## config.mk

```make
export PLATFORM = ihp-sg13g2
export DESIGN_NAME = reg_dump_reader
export DESIGN_NICKNAME = d
export VERILOG_FILES = /design/src/rtl/reg_dump_reader.sv
export SDC_FILE = /design/constraint.sdc
export NUM_CORES = 1
export LEC_CHECK = 0
export BUFFER_PORTS_ARGS = -buffer_cell sg13g2_buf_4
export CAP_MARGIN = 25
export CORE_MARGIN = 20
export CORE_UTILIZATION = 52
export DETAILED_ROUTE_END_ITERATION = 10
export HOLD_SLACK_MARGIN = 0.06
export PLACE_DENSITY = 0.9
export SLEW_MARGIN = 40
export SYNTH_ARGS = -nofsm -noshare
export SYNTH_HDL_FRONTEND = slang
export SYNTH_SLANG_ARGS = --single-unit
```

## constraint.sdc

```tcl
create_clock -name clk -period 2.3 [get_ports clk]
set_clock_uncertainty 0.2 [all_clocks]
set_input_delay 0 -clock clk [delete_from_list [all_inputs] [get_ports clk]]
set_output_delay 0 -clock clk [all_outputs]
set_load 0.05 [all_outputs]
```

## src/rtl/reg_dump_reader.sv

```systemverilog
// Register dump engine: walks a run of register indices through the register
// file's combinational read port and streams each value out on a valid/ready port.
module reg_dump_reader #(
    parameter int NUM_REGS = 32,
    parameter int ADDR_W   = 5,
    parameter int DATA_W   = 32
) (
    input  logic              clk,
    input  logic              rst,
    input  logic              start,
    input  logic [ADDR_W-1:0] first_addr,
    input  logic [ADDR_W:0]   count,
    input  logic              abort,
    output logic [ADDR_W-1:0] rf_raddr,
    input  logic [DATA_W-1:0] rf_rdata,
    output logic              m_valid,
    input  logic              m_ready,
    output logic [DATA_W-1:0] m_data,
    output logic [ADDR_W-1:0] m_addr,
    output logic              m_last,
    output logic              busy,
    output logic              done
);

    typedef enum logic [1:0] {IDLE, READ, SEND} state_t;

    localparam logic [ADDR_W-1:0] LAST_IDX = ADDR_W'(NUM_REGS - 1);
    localparam logic [ADDR_W-1:0] IDX_ONE  = ADDR_W'(1);
    localparam logic [ADDR_W:0]   CNT_ONE  = (ADDR_W+1)'(1);

    state_t            state, state_n;
    logic [ADDR_W-1:0] idx, idx_n, idx_inc;
    logic [ADDR_W:0]   remaining, remaining_n;
    logic              m_valid_n, m_last_n, done_n;
    logic [DATA_W-1:0] m_data_n;
    logic [ADDR_W-1:0] m_addr_n;
    logic              load_word;

    // Explicit wrap keeps the index correct even for a non-power-of-two bank.
    assign idx_inc  = (idx == LAST_IDX) ? '0 : idx + IDX_ONE;
    assign rf_raddr = idx;
    assign busy     = (state != IDLE);

    always_comb begin
        state_n     = state;
        idx_n       = idx;
        remaining_n = remaining;
        m_valid_n   = m_valid;
        m_last_n    = m_last;
        m_data_n    = m_data;
        m_addr_n    = m_addr;
        done_n      = 1'b0;
        load_word   = 1'b0;

        if (state != IDLE && abort) begin
            state_n   = IDLE;
            m_valid_n = 1'b0;
            m_last_n  = 1'b0;
            done_n    = 1'b1;
        end else begin
            case (state)
                IDLE: begin
                    if (start) begin
                        if (count != '0) begin
                            idx_n       = first_addr;
                            remaining_n = count;
                            state_n     = READ;
                        end else begin
                            done_n = 1'b1;
                        end
                    end
                end
                READ: begin
                    load_word = 1'b1;
                    state_n   = SEND;
                end
                SEND: begin
                    if (m_valid && m_ready) begin
                        if (m_last) begin
                            m_valid_n = 1'b0;
                            m_last_n  = 1'b0;
                            done_n    = 1'b1;
                            state_n   = IDLE;
                        end else begin
                            load_word = 1'b1;
                        end
                    end
                end
                default: state_n = IDLE;
            endcase
        end

        // Each word is a snapshot of rf_rdata taken at the moment it is loaded.
        if (load_word) begin
            m_data_n    = rf_rdata;
            m_addr_n    = idx;
            m_valid_n   = 1'b1;
            m_last_n    = (remaining == CNT_ONE);
            idx_n       = idx_inc;
            remaining_n = remaining - CNT_ONE;
        end
    end

    always_ff @(posedge clk or posedge rst) begin
        if (rst) begin
            state     <= IDLE;
            idx       <= '0;
            remaining <= '0;
            m_valid   <= 1'b0;
            m_last    <= 1'b0;
            m_data    <= '0;
            m_addr    <= '0;
            done      <= 1'b0;
        end else begin
            state     <= state_n;
            idx       <= idx_n;
            remaining <= remaining_n;
            m_valid   <= m_valid_n;
            m_last    <= m_last_n;
            m_data    <= m_data_n;
            m_addr    <= m_addr_n;
            done      <= done_n;
        end
    end

endmodule

```

# Word level (Yosys, flattened, before mapping)
# Index checks and enable logic that the tools add are counted.
# totals
regBits	53
latchBits	0
mem_bits_rw	0
romBits	0
in_bits	48
output_inout_bits	46
word_cells	70
memories	0
# op_classes
addsub	2
n_mul	0
div_mod_pow	0
n_lt_le_gt_ge	0
n_eq_ne	9
n_shift	0
n_mux	36
bitwise_logic	0
n_reduce_logical	15
# op_table
operator	count
$mux W5	6
$mux W6	5
$mux W1	17
$ne A3 B3 Y1 const B	4
$mux W2	5
$reduce_bool A3 Y1	3
$reduce_and A4 Y1	2
$reduce_bool A2 Y1	4
$eq A6 B1 Y1 const B	1
$pmux W2 S3	1
$reduce_bool A6 Y1	1
$sub A6 B1 Y6 const B	1
$add A5 B1 Y5 const B	1
$eq A5 B5 Y1 const B	1
$pmux W1 S2	2
$reduce_and A3 Y1	1
$eq A2 B1 Y1 const B	1
$eq A2 B2 Y1 const B	1
$logic_and A1 B1 Y1	2
$logic_not A2 Y1	1
$ne A2 B2 Y1 const B	1
$reduce_and A2 Y1	1

# Longest topological paths before layout
# Gate-level depths: netlist (run 1).
# logic_depth
depth_word	6
mapped_depth	8
depth_no_buf	6

# Worst setup path after synthesis (run 1)
# No wires, ideal clock.
# synth_path
kind	reg2reg
from	register m_valid
to	register remaining[5]
setup_ns	0.138
arrival_ns	1.251
required_ns	1.962
slack_ns	0.711
stages_incl_launch_ff	7
n_path_buf	1
period_less_slack_ns	1.589
path_cell_list	dfrbpq_1 nand3b_1 o21ai_1 and2_2 buf_16 mux2_1 a221oi_1
# synth_via
elab_chain_cells	6
elab_cells_between_ends	10
classes_between	1 x eq/ne; 4 x mux; 5 x reduce/logical
# synth_rtl
item	line	text
start, declared	16	output logic m_valid,
start signal, assigned	118	m_valid <= m_valid_n;
$logic_and A1 B1 Y1 *	78	if (m_valid && m_ready) begin
$mux W1 *	78	
$pmux W1 S2 *	61	case (state)
$mux W1 *	55	if (state != IDLE && abort) begin
$ne A2 B2 Y1 (no source line) or $reduce_bool A2 Y1 (tied branches)	n/a	
$reduce_and A4 Y1 (no source line)	n/a	
end signal, assigned	117	remaining <= remaining_n;
end, declared	33	logic [ADDR_W:0] remaining, remaining_n;
# Mark *: on every way between the ends. The rest lies on a longest branch, timed or not.
# A chain may end at the register's enable or synchronous reset.

# Worst setup path after layout (run 1)
# layout_path
from	register state[0]
to	register remaining[1]
# layout_via
elab_chain_cells	5
elab_cells_between_ends	13
classes_between	3 x eq/ne; 3 x mux; 7 x reduce/logical
# layout_rtl
item	line	text
start, declared	31	state_t state, state_n;
start signal, assigned	115	state <= state_n;
$eq A2 B2 Y1 (tied with other cells)	61	
$pmux W1 S2 or $logic_and A1 B1 Y1 (tied branches)	61, 55	
$mux W1	55	
$ne A2 B2 Y1 (no source line) or $reduce_bool A2 Y1 (tied branches)	n/a	
$reduce_and A4 Y1 (no source line)	n/a	
# Several ways; a longest one is shown, not always the timed one.

==> flow_summary.yaml, run 1 <==
run_status:
  outcome: "complete, no violations"
logic_synthesis:
  synth_cells: 187
  ys_seq_area_share_pct: 59.9
  yosys_register_bits: 53
  ys_warn_count: 1
  syn_nets: 235
  ys_types: 29
  avgSynthCellArea_um2: 23.2
  synth_ff_type: "dfrbpq_1"
  synth_area_mm2: 0.00433
worst_setup_path:
  r2r_cells: 8
  cp.arrival_ns: 2.00
  crit_start: "state[0]$_DFFE_PP0P_"
  cp_max_fo: 8
  r2r-end: "remaining[1]$_DFFE_PP0P_"
  required_ns: 2.22
  worstReg2RegStart: "state[0]$_DFFE_PP0P_"
  critPathLaunchType: "flop"
  reg2reg_slack_ns: 0.22
  crit_type: "flop to flop"
  cp-end-kind: "flop"
  crit_end: "remaining[1]$_DFFE_PP0P_"
placed_design:
  placedCellCount: 291
  gp_congestion: 0.554
  place_ws_ns: 0.539
  place_hpwl_um: 7160
  io_buffers: 93
layout:
  area_growth_pct: 52.4
  final_net_count: 403
  layout_common_cells: "buf_4 (102), dfrbpq_1 (53), dlygate4sd3_1 (52), mux2_1 (35), buf_1 (19)"
  antenna_cells: 0
  fillCellCount: 210
  drive_gt1_share_pct: 30.9
  layout_commonest_cell: "buf_4"
  fin_cells: 356
pwr:
  ir_worst_vdd_mv: 15.1
  power.leakage_nw: 162
  p_int_w: 0.00238
  sequentialPowerShare_pct: 52.6
  p_clk_share_pct: 10.1
  swShare_pct: 31.8
  combinationalPowerShare_pct: 37.3
  p_per_area_mw_per_mm2: 528
  p_switching_w: 0.00111
  totalPowerFinal_w: 0.00349
clock_tree:
  clk_path_buf_depth: 2
  numCtsBuffers: 9
  clockRootBuffer: "buf_4"
  clk_pin_slew_ns: 0.05
  clock-sinks: 53
  htree_levels: 3
  clock_latency_ns: 0.23
  cts_tree: "built"
detailed_routing:
  via_per_inst: 6.20
  drt_iter0_drc: 251
  dr.pass1.iters: 4
  vias: 2206
  drt-wirelength-per-cell_um: 32.9
  finalWirelength_um: 11700
  drc: 0
  antenna_left: 0
global_routing:
  grt_max_degree: 9
  gr-total-overflow: 0
  antenna_found_initial: 0
  grt_use_total_pct: 9.45
  first_global_vias: 2325
  grt_pass1_wl_um: 17700
floorplan:
  core_mm2: 0.00789
  initial_utilization_pct: 54.9
  tapCellCount: 0
  die_h_um: 131
  row_count: 23
  num_io_pins: 94
  design.die.area_mm2: 0.0172
  die_w_um: 131
sta:
  timing.setup.tns_ns: 0
  post-route-period-util_pct: 90.6
  setup_violations: 0
  relSlewSlack_pct: 90.1
  fin_crit_ns: 2.08
  final_max_slew_viol_count: 0
  grt_setup_unrepaired: "false"
  tightest_slew_ns: 0.248
  finalWorstSetupSlack_ns: 0.217
  timing.fmax_ghz: 0.480
  finalHoldViolCount: 0
  drv_fanout: 0
flow_run:
  cap_violations: 0
hold_path:
  min_path_type: "flop to flop"
==> layout make-up <==
class,instances,area (µm²),share of cell area [%]
clock buffers,9,131,1.98
clock inverters,3,16.3,0.247
inverters,15,83.5,1.26
multi-input cells,112,1440,21.8
flip-flops and latches,53,2600,39.3
repair buffers,164,2340,35.4
==> Yosys cell counts, types with 3 or more instances <==
master / n / area share [%]
a21oi_1: 4 / 0.84
a221oi_1: 4 / 1.3
a22oi_1: 4 / 1.0
buf_16: 4 / 4.2
dfrbpq_1: 53 / 60
inv_1: 14 / 1.8
mux2_1: 35 / 15
mux2_2: 5 / 2.3
nand2_1: 8 / 1.3
nand2b_1: 4 / 0.84
nand3_1: 12 / 2.5
nand3b_1: 3 / 0.88
nor2_1: 4 / 0.67
nor3_1: 5 / 1.0
o21ai_1: 7 / 1.5
or2_1: 4 / 0.84
==> logic make-up after synthesis <==
logic type | count (synthesis) | share of synthesized area (%)
AND/OR/NAND/NOR | 51 | 11.0
XOR/XNOR | 1 | 0.335
AO/OA/AOI/OAI | 20 | 4.94
flip-flops | 53 | 59.9
multiplexers | 40 | 17.0
buffers and inverters | 22 | 6.87
==> timing repair <==
item                                    in CTS  in global routing
hold buffers                                52                  0
gates resized for setup                      0                  0
hold endpoints to repair                    62                  0
endpoints found under the setup margin       0                  1
setup buffers                                0                  1
==> power groups by stage <==
stage | Sequential [W] | Clock [W] | Combinational, W
floorplan | 0.00226 | 0 | 0.000297
global placement | 0.00182 | 0 | 0.00118
detailed placement | 0.00183 | 0 | 0.00120
CTS | 0.00181 | 0.000342 | 0.00127
global route | 0.00186 | 0.000387 | 0.00136
finish | 0.00183 | 0.000351 | 0.00130
==> registers in the layout, indices dropped and copies added, names as in the netlist <==
name and cells:
m_data 32, remaining 6, m_addr 5, rf_raddr 5, state 2, done 1
m_last 1, m_valid 1
==> critical path: stages (launching register included) <==
cell           delay, ns
dfrbpq_1            0.24
nand3b_1            0.18
o21ai_1             0.17
buf_1               0.18
nand2_2             0.14
buf_1               0.17
mux2_1              0.16
a221oi_1            0.13
dlygate4sd3_1       0.40
==> layer usage <==
metal | up-vias | wire [µm] | track usage [%]
Metal4 | 4 | 815 | 1.00
Metal5 | - | 7 | 0
Metal2 | 1040 | 6180 | 25.4
Metal3 | 119 | 4730 | 13.1
Metal1 | 1043 | - | -
==> worst min path at each step <==
stage	from	end	slack, ns	cells past startpoint
after global routing	first_addr[2]	rf_raddr[2]$_DFFE_PP0P_	0.11	4
after CTS	m_addr[1]$_DFFE_PP0P_	m_addr[1]$_DFFE_PP0P_	0.10	2
after global placement	abort	state[1]$_DFFE_PP0P_	-0.05	2
final	m_addr[1]$_DFFE_PP0P_	m_addr[1]$_DFFE_PP0P_	0.10	2
after detailed placement	abort	state[1]$_DFFE_PP0P_	-0.05	2
after floorplan	abort	state[1]$_DFFE_PP0P_	-0.15	1
==> stage by stage <==
stage / hold WS, ns / cell area, µm² / util [%]
2_1_floorplan: -0.147 / 4330 / -
3_3_place_gp: -0.0515 / 5600 / 71.0
3_5_place_dp: -0.0547 / 5600 / 71.0
4_1_cts: 0.102 / 6600 / 83.6
5_1_grt: 0.113 / 6600 / 83.7
6_report: 0.103 / 6600 / 83.7
(Power assumes the default switching activity.)
==> run 2: changes to the inputs <==
Settings changed: CORE_UTILIZATION 52 to 54, PLACE_DENSITY 0.9 to 0.93.
==> run 2 against run 1 <==
Count of clock-buffer cells in the layout stayed put. Sequential power hardly changed. Hold slack worse by 0.0089 ns. Via count is 4.4% lower. Setup slack better by 0.14 ns. Fmax is 7.2% higher. First-iteration DRC count is 34% lower. Sequential cell count stayed put.
==> flow_summary.yaml, run 2 (synthesis results as in run 1) <==
global_routing:
  first_global_vias: 2262
  grt_use_total_pct: 9.33
  grt_pass1_wl_um: 16500
  antenna_found_initial: 0
  grt_max_degree: 9
  gr-total-overflow: 0
placed_design:
  gp_congestion: 0.570
  io_buffers: 93
  place_ws_ns: 0.534
  placed_area_mm2: 0.00558
  place_hpwl_um: 7030
  placedCellCount: 289
layout:
  layout_commonest_cell: "buf_4"
  largest_reg_flops: 32
  multiInputGateArea_mm2: 0.00144
  reg_top3: "m_data (32), remaining (6)"
  fin_cells: 353
  final_net_count: 400
  antenna_cells: 0
  seq_area_mm2: 0.00260
  stdcell_area_mm2: 0.00658
  layout_common_cells: "buf_4 (102), dfrbpq_1 (53), dlygate4sd3_1 (52), mux2_1 (35), inv_1 (17)"
  fillCellCount: 203
  top_register: "m_data"
  drive_gt1_share_pct: 31.2
  area_growth_pct: 51.9
detailed_routing:
  drc: 0
  vias: 2108
  dr.pass1.iters: 4
  drt-wirelength-per-cell_um: 31.4
  antenna_left: 0
  route.metal4.wl_um: 418
  drt_iter0_drc: 166
  metal3_length_um: 4660
  wl_metal2_um: 5990
  finalWirelength_um: 11100
  via_per_inst: 5.97
hold_path:
  hp-start: "m_addr[1]$_DFFE_PP0P_"
  min_path_type: "flop to flop"
sta:
  fin_crit_ns: 1.94
  timing.fmax_ghz: 0.515
  final_max_slew_viol_count: 0
  timing.setup.tns_ns: 0
  finalHoldViolCount: 0
  setup_violations: 0
  post-route-period-util_pct: 84.5
  tightest_slew_ns: 0.339
  relSlewSlack_pct: 86.5
  grt_setup_unrepaired: "false"
  drv_fanout: 0
  finalWorstSetupSlack_ns: 0.357
floorplan:
  num_io_pins: 94
  die_h_um: 130
  core_mm2: 0.00742
  tapCellCount: 0
  initial_utilization_pct: 58.4
  design.die.area_mm2: 0.0168
  row_count: 22
  die_w_um: 130
clock_tree:
  clock-sinks: 53
  numCtsBuffers: 9
  clock_latency_ns: 0.24
  clk_pin_slew_ns: 0.05
  clockRootBuffer: "buf_4"
  htree_levels: 3
  cts_tree: "built"
  cts_setup_buffers: 0
  clk_path_buf_depth: 2
flow_run:
  cap_violations: 0
worst_setup_path:
  reg2reg_slack_ns: 0.36
  cp.arrival_ns: 1.87
  cp_max_fo: 8
  worstReg2RegStart: "state[0]$_DFFE_PP0P_"
  crit_start: "state[0]$_DFFE_PP0P_"
  cp-end-kind: "flop"
  required_ns: 2.22
  crit_type: "flop to flop"
  critPathLaunchType: "flop"
pwr:
  ir_worst_vdd_mv: 4.54
  totalPowerFinal_w: 0.00346
  power.leakage_nw: 130
  p_per_area_mw_per_mm2: 526
run_status:
  outcome: "complete, no violations"
run 2: area by class of cell:
cell class	instances	area share, %
sequential	53	39.5
timing repair buffer	161	35.2
multi-input combinational	112	21.9
clock buffer	9	1.99
inverter	15	1.27
clock inverter	3	0.248
run 2: timing repair:
action	CTS	global route
hold buffers	52	0
endpoints found under the hold margin	57	0
gates resized for setup	0	0
run 2: worst max-delay path: stages (launching register included):
cell           delay (ns)
dfrbpq_1             0.24
nor2_1               0.15
nand2_1              0.11
nand2b_1             0.12
inv_1                0.15
nand2_1              0.08
dlygate4sd3_1        0.38
o21ai_1              0.04
dlygate4sd3_1        0.38
run 2: routing by layer:
layer	GRT usage (%)	vias to the layer above	part of all wire, %
Metal3	13.6	83	42
Metal4	0.259	0	3.8
Metal1	-	1028	-
Metal2	25.0	997	54
Metal5	0	-	0
run 2: final timing paths:
path,endpoint,cells past startpoint
max,rf_raddr[2]$_DFFE_PP0P_,8
min,m_addr[1]$_DFFE_PP0P_,2
max reg2reg,rf_raddr[2]$_DFFE_PP0P_,8
min reg2reg,m_addr[1]$_DFFE_PP0P_,2
max in group asynchronous,m_data[16]$_DFFE_PP0P_,5
min in group asynchronous,m_data[23]$_DFFE_PP0P_,3
run 2: metrics by stage:
| step | hold WS (ns) | utilization [%] |
|---|---|---|
| final | 0.0936 | 88.6 |
| after global routing | 0.110 | 88.6 |
| after CTS | 0.0983 | 88.6 |
| after detailed placement | -0.0452 | 75.2 |
| after global placement | -0.0507 | 75.2 |
| after floorplan | -0.147 | - |
run 2: power breakdown:
part | switching, W | internal (W)
sequential | 0.000160 | 0.00166
combinational | 0.000727 | 0.000555
clock | 0.000202 | 0.000148
==> run 3: changes to the inputs <==
Settings changed: CORE_UTILIZATION 54 to 45, PLACE_DENSITY 0.93 to 0.83.
Clock period 2.3 ns to 1.7 ns, I/O delays scaled along.
==> run 3 against run 2 <==
Power rose by 33%. Register-to-register slack got worse by 0.23 ns. First-iteration DRC count fell by 27%. Critical path depth rose by 1. Clock power rose by 31%. Sequential cell count did not move. Largest cell class unchanged. Highest routed layer unchanged.
==> flow_summary.yaml, run 3 (synthesis results as in run 1) <==
detailed_routing:
  route.metal4.wl_um: 120
  drc: 0
  wl_metal2_um: 5480
  antenna_left: 0
  drt_iter0_drc: 121
  finalWirelength_um: 9700
  metal3_length_um: 4100
  vias: 1930
  dr.pass1.iters: 4
  drt-wirelength-per-cell_um: 27.4
  via_per_inst: 5.45
hold_path:
  hold_path_end: "m_addr[1]$_DFFE_PP0P_"
  min_path_type: "flop to flop"
  hp-start: "m_addr[1]$_DFFE_PP0P_"
  whs_path_depth: 2
global_routing:
  grt_max_degree: 9
  gr-total-overflow: 0
  antenna_found_initial: 0
  grt_pass1_wl_um: 15000
  first_global_vias: 2082
  grt_use_total_pct: 7.09
floorplan:
  die_w_um: 138
  design.die.area_mm2: 0.0191
  num_io_pins: 94
  initial_utilization_pct: 46.8
  row_count: 25
  die_h_um: 138
  core_mm2: 0.00925
  tapCellCount: 0
clock_tree:
  clk_path_buf_depth: 2
  htree_levels: 3
  clockRootBuffer: "buf_4"
  numCtsBuffers: 9
  clock-sinks: 53
  clk_pin_slew_ns: 0.05
  clock_latency_ns: 0.23
  cts_tree: "built"
worst_setup_path:
  required_ns: 1.61
  critPathLaunchType: "primary input"
  worstReg2RegStart: "state[0]$_DFFE_PP0P_"
  crit_type: "primary input to flop"
  reg2reg_slack_ns: 0.13
  r2r-end: "rf_raddr[2]$_DFFE_PP0P_"
  cp_max_fo: 8
  cp.arrival_ns: 1.48
  cp-end-kind: "flop"
  r2r_cells: 7
sta:
  setup_violations: 0
  timing.setup.tns_ns: 0
  timing.fmax_ghz: 0.638
  grt_setup_unrepaired: "false"
  tightest_slew_ns: 0.246
  finalHoldViolCount: 0
  fin_crit_ns: 1.57
  post-route-period-util_pct: 92.3
  drv_fanout: 0
  relSlewSlack_pct: 90.2
  final_max_slew_viol_count: 0
layout:
  fin_util_pct: 71.2
  seq_area_mm2: 0.00260
  fillCellCount: 379
  drive_gt1_share_pct: 32.5
  reg_top3: "m_data (32), remaining (6)"
  layout_commonest_cell: "buf_4"
  layout_common_cells: "buf_4 (102), dfrbpq_1 (53), dlygate4sd3_1 (51), mux2_1 (35), inv_1 (17)"
  multiInputGateArea_mm2: 0.00144
  antenna_cells: 0
  stdcell_area_mm2: 0.00659
  largest_reg_flops: 32
  top_register: "m_data"
  area_growth_pct: 52.1
  final_net_count: 401
run_status:
  outcome: "complete, no violations"
pwr:
  p_per_area_mw_per_mm2: 700
  power.leakage_nw: 236
  ir_worst_vdd_mv: 6.38
placed_design:
  io_buffers: 93
  gp_congestion: 0.557
  placed_area_mm2: 0.00561
  place_hpwl_um: 6960
flow_run:
  cap_violations: 0
-- run 3: changes by cell type in the layout (fill, tap and decap cells not counted), sizes merged --
| cell | delta |
|---|---|
| buf | +2 |
| dlygate4sd3 | -1 |
-- run 3: worst max path at each step --
stage                               startpoint                  endpoint  slack (ns)  cells after the start
after global routing                  count[4]   rf_raddr[4]$_DFFE_PP0P_        0.02                      9
after CTS                 state[0]$_DFFE_PP0P_   rf_raddr[2]$_DFFE_PP0P_        0.15                      7
after global placement    state[0]$_DFFE_PP0P_     m_data[9]$_DFFE_PP0P_        0.27                      6
after floorplan            m_valid$_DFFE_PP0P_  remaining[5]$_DFFE_PP0P_        0.11                      6
after detailed placement  state[0]$_DFFE_PP0P_     m_data[9]$_DFFE_PP0P_        0.22                      6
final                                 count[4]   rf_raddr[4]$_DFFE_PP0P_        0.13                      9
-- run 3: what timing repair did --
| item | in CTS | in global routing |
|---|---|---|
| endpoints found under the hold margin | 50 | 0 |
| hold buffers | 51 | 0 |
| setup buffers | 0 | 0 |
| endpoints found under the setup margin | 0 | 0 |
| gates resized for setup | 0 | 0 |
-- run 3: where the power goes --
group / total (W) / switching [W] / internal (W)
logic: 0.00170 / 0.000955 / 0.000748
registers: 0.00245 / 0.000197 / 0.00225
clock network: 0.000459 / 0.000258 / 0.000201
-- run 3: layer usage --
metal,track usage [%],vias to the layer above,part of all wire (%)
Metal1,-,1035,-
Metal5,0,-,0
Metal4,0,0,1.2
Metal2,19.1,865,56
Metal3,10.4,30,42
-- run 3: stage by stage --
stage          hold WS, ns  total power (W)  instances  setup slack [ns]
2_1_floorplan       -0.147          0.00346        187             0.111
3_3_place_gp       -0.0543          0.00406        291             0.266
3_5_place_dp       -0.0496          0.00409        291             0.222
4_1_cts              0.106          0.00463        354             0.146
5_1_grt              0.125          0.00478        354            0.0238
6_report             0.100          0.00461        354             0.132
-- run 3: worst max-delay path, cell delays in order --
cell and delay (ns):
dlygate4sd3_1 0.38, buf_4 0.09, nor4_1 0.16, nand3_1 0.16, nand2b_1 0.08, inv_1 0.13
nand2_1 0.06, dlygate4sd3_1 0.37, nand3_1 0.06
-- run 3: area by class of cell --
cell class | count | area share, %
Inverter | 15 | 1.27
Clock inverter | 3 | 0.248
Sequential cell | 53 | 39.4
Timing Repair Buffer | 162 | 35.3
Clock buffer | 9 | 1.98
Multi-Input combinational cell | 112 | 21.8
